**src/rtl/uart_tx_ce.sv**
```systemverilog
// UART transmitter paced by a one-cycle bit enable (ce): start bit, LSB-first data, optional parity, stop bits.
// Start bit on the first ce after acceptance; tx_ready is low (words held off) from acceptance until frame end.
module uart_tx_ce #(
  parameter int DATA_BITS = 8,
  parameter int PARITY    = 0,
  parameter int STOP_BITS = 1
) (
  input  logic                 clk,
  input  logic                 rst,
  input  logic                 ce,
  input  logic [DATA_BITS-1:0] tx_data,
  input  logic                 tx_valid,
  output logic                 tx_ready,
  output logic                 tx,
  output logic                 busy
);

  if (DATA_BITS < 5 || DATA_BITS > 9) begin : g_bad_data_bits
    $error("uart_tx_ce: DATA_BITS must be 5..9");
  end
  if (PARITY < 0 || PARITY > 2) begin : g_bad_parity
    $error("uart_tx_ce: PARITY must be 0, 1 or 2");
  end
  if (STOP_BITS != 1 && STOP_BITS != 2) begin : g_bad_stop_bits
    $error("uart_tx_ce: STOP_BITS must be 1 or 2");
  end

  localparam int             CW        = $clog2(DATA_BITS);
  localparam logic [CW-1:0]  LAST_BIT  = CW'(DATA_BITS - 1);
  localparam logic           LAST_STOP = (STOP_BITS == 2);
  localparam logic           HAS_PAR   = (PARITY != 0);
  localparam logic           ODD       = (PARITY == 2);

  typedef enum logic [2:0] {
    IDLE  = 3'd0,
    SYNC  = 3'd1,
    START = 3'd2,
    DATA  = 3'd3,
    PAR   = 3'd4,
    STOP  = 3'd5
  } state_t;

  state_t               state_q, state_d;
  logic [DATA_BITS-1:0] shift_q, shift_d;
  logic [CW-1:0]        bit_cnt_q, bit_cnt_d;
  logic                 stop_cnt_q, stop_cnt_d;
  logic                 par_q, par_d;
  logic                 tx_q, tx_d;

  always_ff @(posedge clk or posedge rst) begin
    if (rst) begin
      state_q    <= IDLE;
      shift_q    <= '0;
      bit_cnt_q  <= '0;
      stop_cnt_q <= 1'b0;
      par_q      <= 1'b0;
      tx_q       <= 1'b1;
    end else begin
      state_q    <= state_d;
      shift_q    <= shift_d;
      bit_cnt_q  <= bit_cnt_d;
      stop_cnt_q <= stop_cnt_d;
      par_q      <= par_d;
      tx_q       <= tx_d;
    end
  end

  // Only acceptance ignores ce; every other move waits for the bit tick.
  always_comb begin
    state_d = state_q;
    case (state_q)
      IDLE:    if (tx_valid) state_d = SYNC;
      SYNC:    if (ce) state_d = START;
      START:   if (ce) state_d = DATA;
      DATA:    if (ce && bit_cnt_q == LAST_BIT) state_d = HAS_PAR ? PAR : STOP;
      PAR:     if (ce) state_d = STOP;
      STOP:    if (ce && stop_cnt_q == LAST_STOP) state_d = IDLE;
      default: state_d = IDLE;
    endcase
  end

  // Parity is folded at acceptance so the shifter can discard bits as they go out.
  always_comb begin
    shift_d    = shift_q;
    bit_cnt_d  = bit_cnt_q;
    stop_cnt_d = stop_cnt_q;
    par_d      = par_q;
    tx_d       = tx_q;
    case (state_q)
      IDLE: begin
        tx_d = 1'b1;
        if (tx_valid) begin
          shift_d = tx_data;
          par_d   = (^tx_data) ^ ODD;
        end
      end
      SYNC: if (ce) tx_d = 1'b0;
      START: begin
        if (ce) begin
          tx_d      = shift_q[0];
          bit_cnt_d = '0;
        end
      end
      DATA: begin
        if (ce) begin
          if (bit_cnt_q != LAST_BIT) begin
            bit_cnt_d = bit_cnt_q + CW'(1);
            shift_d   = shift_q >> 1;
            tx_d      = shift_q[1];
          end else if (HAS_PAR) begin
            tx_d = par_q;
          end else begin
            tx_d       = 1'b1;
            stop_cnt_d = 1'b0;
          end
        end
      end
      PAR: begin
        if (ce) begin
          tx_d       = 1'b1;
          stop_cnt_d = 1'b0;
        end
      end
      STOP: if (ce && stop_cnt_q != LAST_STOP) stop_cnt_d = stop_cnt_q + 1'b1;
      default: tx_d = 1'b1;
    endcase
  end

  assign tx       = tx_q;
  assign busy     = (state_q != IDLE);
  assign tx_ready = (state_q == IDLE) && !rst;

endmodule

```
**config.mk**
```make
export PLATFORM = ihp-sg13g2
export DESIGN_NAME = uart_tx_ce
export DESIGN_NICKNAME = d
export VERILOG_FILES = /design/src/rtl/uart_tx_ce.sv
export SDC_FILE = /design/constraint.sdc
export NUM_CORES = 1
export LEC_CHECK = 0
export ABC_AREA = 1
export BUFFER_PORTS_ARGS = -buffer_cell sg13g2_buf_4
export CAP_MARGIN = 20
export CORE_AREA = 22 22 85 88
export CTS_BUF_LIST = sg13g2_buf_2 sg13g2_buf_4 sg13g2_buf_8
export DETAILED_ROUTE_END_ITERATION = 8
export DIE_AREA = 0 0 107 110
export PLACE_DENSITY_LB_ADDON = 0.08
export SLEW_MARGIN = 20
export SYNTH_ARGS = -nofsm -noshare
export SYNTH_HDL_FRONTEND = slang
export SYNTH_SLANG_ARGS = --single-unit
export TNS_END_PERCENT = 1
```
**constraint.sdc**
```tcl
create_clock -name clk -period 1.3 [get_ports clk]
set_clock_uncertainty 0.1 [all_clocks]
set_input_delay 0.195 -clock clk [delete_from_list [all_inputs] [get_ports clk]]
set_output_delay 0.195 -clock clk [all_outputs]
set_load 0.1 [all_outputs]
```
* Yosys cells after proc, flatten, opt, wreduce, memory -nomap -nowiden *
Cells that the tools add are included.

operators by class
  bitwise gates (word level) = 2
  reductions and logical operators = 15
  eq/ne operators = 17
  add/subtract/negate cells = 2
  multiplexer cells = 25

operator list
  operator               count
  $mux W3                9
  $mux W8                3
  $ne A2 B2 Y1 const B   10
  $pmux W3 S6            1
  $pmux W8 S2            1
  $reduce_and A5 Y1      2
  $eq A3 B3 Y1 const B   3
  $mux W1                8
  $reduce_and A4 Y1      2
  $eq A3 B2 Y1 const B   2
  $pmux W3 S2            1
  $reduce_and A6 Y1      1
  $reduce_bool A3 Y1     2
  $pmux W1 S5            1
  $logic_and A1 B1 Y1    4
  $reduce_bool A2 Y1     2
  $add A3 B1 Y3 const B  1
  $eq A3 B1 Y1 const B   1
  $logic_not A3 Y1       1
  $ne A3 B3 Y1 const B   1
  $pmux W1 S3            1
  $not A1 Y1             2
  $add A1 B1 Y1 const B  1
  $logic_not A1 Y1       1

word-level totals
  output and inout port bits = 3
  logic and storage cells = 66
  register bits after elaboration = 16
  input bits = 12

* Longest topological paths before layout *
  word-level depth = 4
  gate-level depth with buffers = 9
  mapped depth without buffers = 8

* Worst setup path after synthesis *
No wires, ideal clock.

  kind = register -> output
  start point = register state_q[1]
  end point = output tx_ready
  arrival = 1,676 ps
  required time = 1,005 ps
  cell stages (with the launch flop) = 4
  path buffers = 0
  path slack = -671 ps
  path through = dfrbpq_1 > nor2_2 > nand2_1 > nor2_1

between the ends
  word-level cells in the longest chain between the ends = 2

ends and longest elaborated chain
  item                    line  text
  from (decl)             43    state_t state_q, state_d;
  from (signal assigned)  59    state_q <= state_d;
  $logic_not A3 Y1        n/a
  $logic_and A1 B1 Y1     131   assign tx_ready = (state_q == IDLE) && !rst;
  to (decl)               13    output logic tx_ready,

No other way between the ends.

* Final worst setup path *
  start point = register state_q[2]
  end point = register shift_q[2]

between the ends
  word-level cells in the longest chain between the ends = 3
  elaborated cells on any way between the ends = 8
  those cells by class = eq/ne (4); mux (1); reduce/logical (3)

ends and longest elaborated chain
  item                                                          line  text
  $eq A3 B2 Y1 or $logic_not A3 Y1 (tied branches)              n/a
  $ne A2 B2 Y1 (no line) or $reduce_bool A2 Y1 (tied branches)  n/a
  $reduce_and A4 Y1 (no line)                                   n/a
  to (signal assigned)                                          60    shift_q <= shift_d;
  to (decl)                                                     44    logic [DATA_BITS-1:0] shift_q, shift_d;

Parallel ways exist; a longest one is shown, timed or not.
A chain may end at the register's enable or synchronous reset.

==> qor.yml <==
status:
  status: "completed"
global_route:
  antenna_found_initial: 0
  overflow: 0
  use_metal3_pct: 7.13
  grt_usage_pct: 4.08
  grtUsagemetal4_pct: 0
  grt_pass1_vias: 900
  grt_max_degree: 9
  grt_pass1_wl_mm: 5.13
  grt-busiest-layer: "Metal2"
  use_metal2_pct: 9.40
yosys:
  ys_top_cells_by_area: "dfrbpq_1 46%, nand2_1 13%, o21ai_1 9.6%"
  syn_area_um2: 1700
  yosys_warnings: 1
  seq_area_frac_synth_pct: 46.1
  avgSynthCellArea_um2: 13.3
  synth_cell_types: 18
  synth-main-ff-cell: "dfrbpq_1"
  synth_area_leader_cell: "dfrbpq_1"
  synthesis.nets: 140
  yosysTopAreaCellShare_pct: 46.1
  synthCells: 128
  synth_commonest_cells: "31 x nand2_1, 18 x o21ai_1, 16 x dfrbpq_1"
  synth.most_common_cell: "nand2_1"
  ys_ff_latch: 16
die:
  n_tap_cell: 0
  die_w_um: 107
  io_pins: 15
  start_util_pct: 42.1
  coreArea_um2: 4040
  fp.dieArea_um2: 11800
  rows: 17
  die_y_um: 110
cts:
  clkTransAtPathRegs_ps: 60
  clock_path_buffers: 2
  cts_hold_buf: 0
  cts_setup_buffers: 0
  cts_tree: "built"
  clk_latency_ps: 190
  cts.sinks: 16
  h-tree-depth: 2
  cts_buffers: 5
  cts_root_buf: "buf_2"
power_and_ir_drop:
  powerDensity_nw_per_um2: 1130
  ir_worst_vdd_mv: 10.4
  p_leak_nw: 134
  p_total_w: 0.00229
setup_path:
  reg2reg_depth: 8
  start_kind: "flip-flop"
  regToRegSetupSlack_ps: 120
  cp.depth: 8
  cp.buffers_inverters: 3
  critical_path_class: "flip-flop to flip-flop"
  required_ps: 1280
  cp_slowest_cell: "dfrbpq_1"
  cp-end-kind: "flip-flop"
  slowest_delay_ps: 260
  crit_fanout: 8
  cpLargestDelayFamily: "buffers and inverters"
  critical_path_arrival_ps: 1150
  crit_chain: "inv_4, nand2_2, nor2_2, buf_1, buf_1, nand2b_1, o21ai_1, o21ai_1"
placed_design:
  io_buffer_count: 14
  dp_hpwl_mm: 2.45
  place_congestion: 0.508
routing:
  wl_per_cell_um: 19.8
  vias: 875
  drt_drc_violations_left: 0
  drt_pass1_iterations: 4
  wl_mm: 3.07
  dr.first_iter.drc_count: 65
  postRouteAntennaNets: 0
  vias_per_cell: 5.65
sta:
  relSlewSlack_pct: 91.0
  slew_violations: 0
  fin_hold_ws_ps: 65.6
  hold_viol: 0
  rsz0062_at_grt: "false"
  drv_fanout: 0
  setup_violations: 0
  fmax_ghz: 0.850
  period_share_pct: 90.5
  worst_pin_slew_ps: 227
  fin_crit_ps: 1180
worst_hold_path:
  min_path_type: "primary input to flip-flop"
  whs_path_depth: 3
layout:
  fin_nets: 166
  antenna_cells: 0
  drive_gt1_share_pct: 24.5
  multiInputGateArea_um2: 816
  syn2layout_area_growth_pct: 18.9
  seqCellArea_um2: 787
  n_fill_cell: 252
job:
  cap_violations: 0
## stage by stage
stage | setup TNS (ps) | instance area (µm²) | utilization, % | std cells | worst slack (ps)
2_1_floorplan | -28.9 | 1710 | - | 128 | -28.9
4_1_cts | 0 | 2020 | 50.0 | 155 | 86.4
3_3_place_gp | 0 | 1950 | 48.2 | 147 | 119
6_report | 0 | 2020 | 50.1 | 155 | 123
3_5_place_dp | 0 | 1950 | 48.2 | 147 | 108
5_1_grt | 0 | 2020 | 50.1 | 155 | 18.6
## worst min-delay path: stages
cell and delay (ps):
buf_4 60, nand2_1 30, o21ai_1 40
## layout make-up
type,instances,share of cell area [%]
clock buffer,8,3.59
inverter,15,4.39
multi-input combinational,95,40.4
sequential,16,38.9
timing repair buffer,21,12.7
## power by group
group,switching (W),internal (W),total [W]
clock,0.000120,0.000120,0.000240
combinational,0.000605,0.000355,0.000959
sequential,0.0000986,0.000995,0.00109
total,0.000824,0.00147,0.00229
## placed cells by master (no fill, tap or decap)
master,instances
inv_1,13
a22oi_1,1
nand2_2,5
buf_4,14
buf_2,10
nor2_1,9
buf_1,5
inv_2,1
nand2_1,29
nand2b_1,9
o21ai_1,18
nand2b_2,1
nor2b_1,2
a21oi_1,6
nand3_1,10
and2_1,1
nor2_2,4
dfrbpq_1,14
dfrbpq_2,2
inv_4,1
## state kept, by name (all words and copies together) (netlist names)
name,flops
shift_q,8
bit_cnt_q,3
stop_cnt_q,1
tx,1
state_q,3
## path summary, 6_finish.rpt
path / start / endpoint
setup / recovery: state_q[2]$_DFFE_PP0P_ / shift_q[2]$_DFFE_PP0P_
hold / removal: tx_data[7] / shift_q[7]$_DFFE_PP0P_
setup reg to reg: state_q[2]$_DFFE_PP0P_ / shift_q[2]$_DFFE_PP0P_
hold reg to reg: stop_cnt_q$_DFFE_PP0P_ / stop_cnt_q$_DFFE_PP0P_
max in group asynchronous: rst / tx$_DFFE_PP1P_
min in group asynchronous: rst / shift_q[4]$_DFFE_PP0P_
## routing by layer
layer	part of all wire (%)	wire (µm)	vias to the layer above
Metal4	1.4	44	0
Metal3	47	1450	11
Metal2	51	1580	392
Metal5	0	0	-
Metal1	-	-	472
## logic make-up after synthesis
group	synth area share, %
buffers and inverters	6.61
AOI/OAI and AO/OA	13.4
DFF	46.1
and+or+nand+nor	33.9
## what timing repair did
item                                    in CTS  in global routing
resized for setup                            0                  1
hold endpoints to repair                     0                  0
endpoints found under the setup margin       0                  5
No activity file was read; power rests on OpenSTA's default activity.
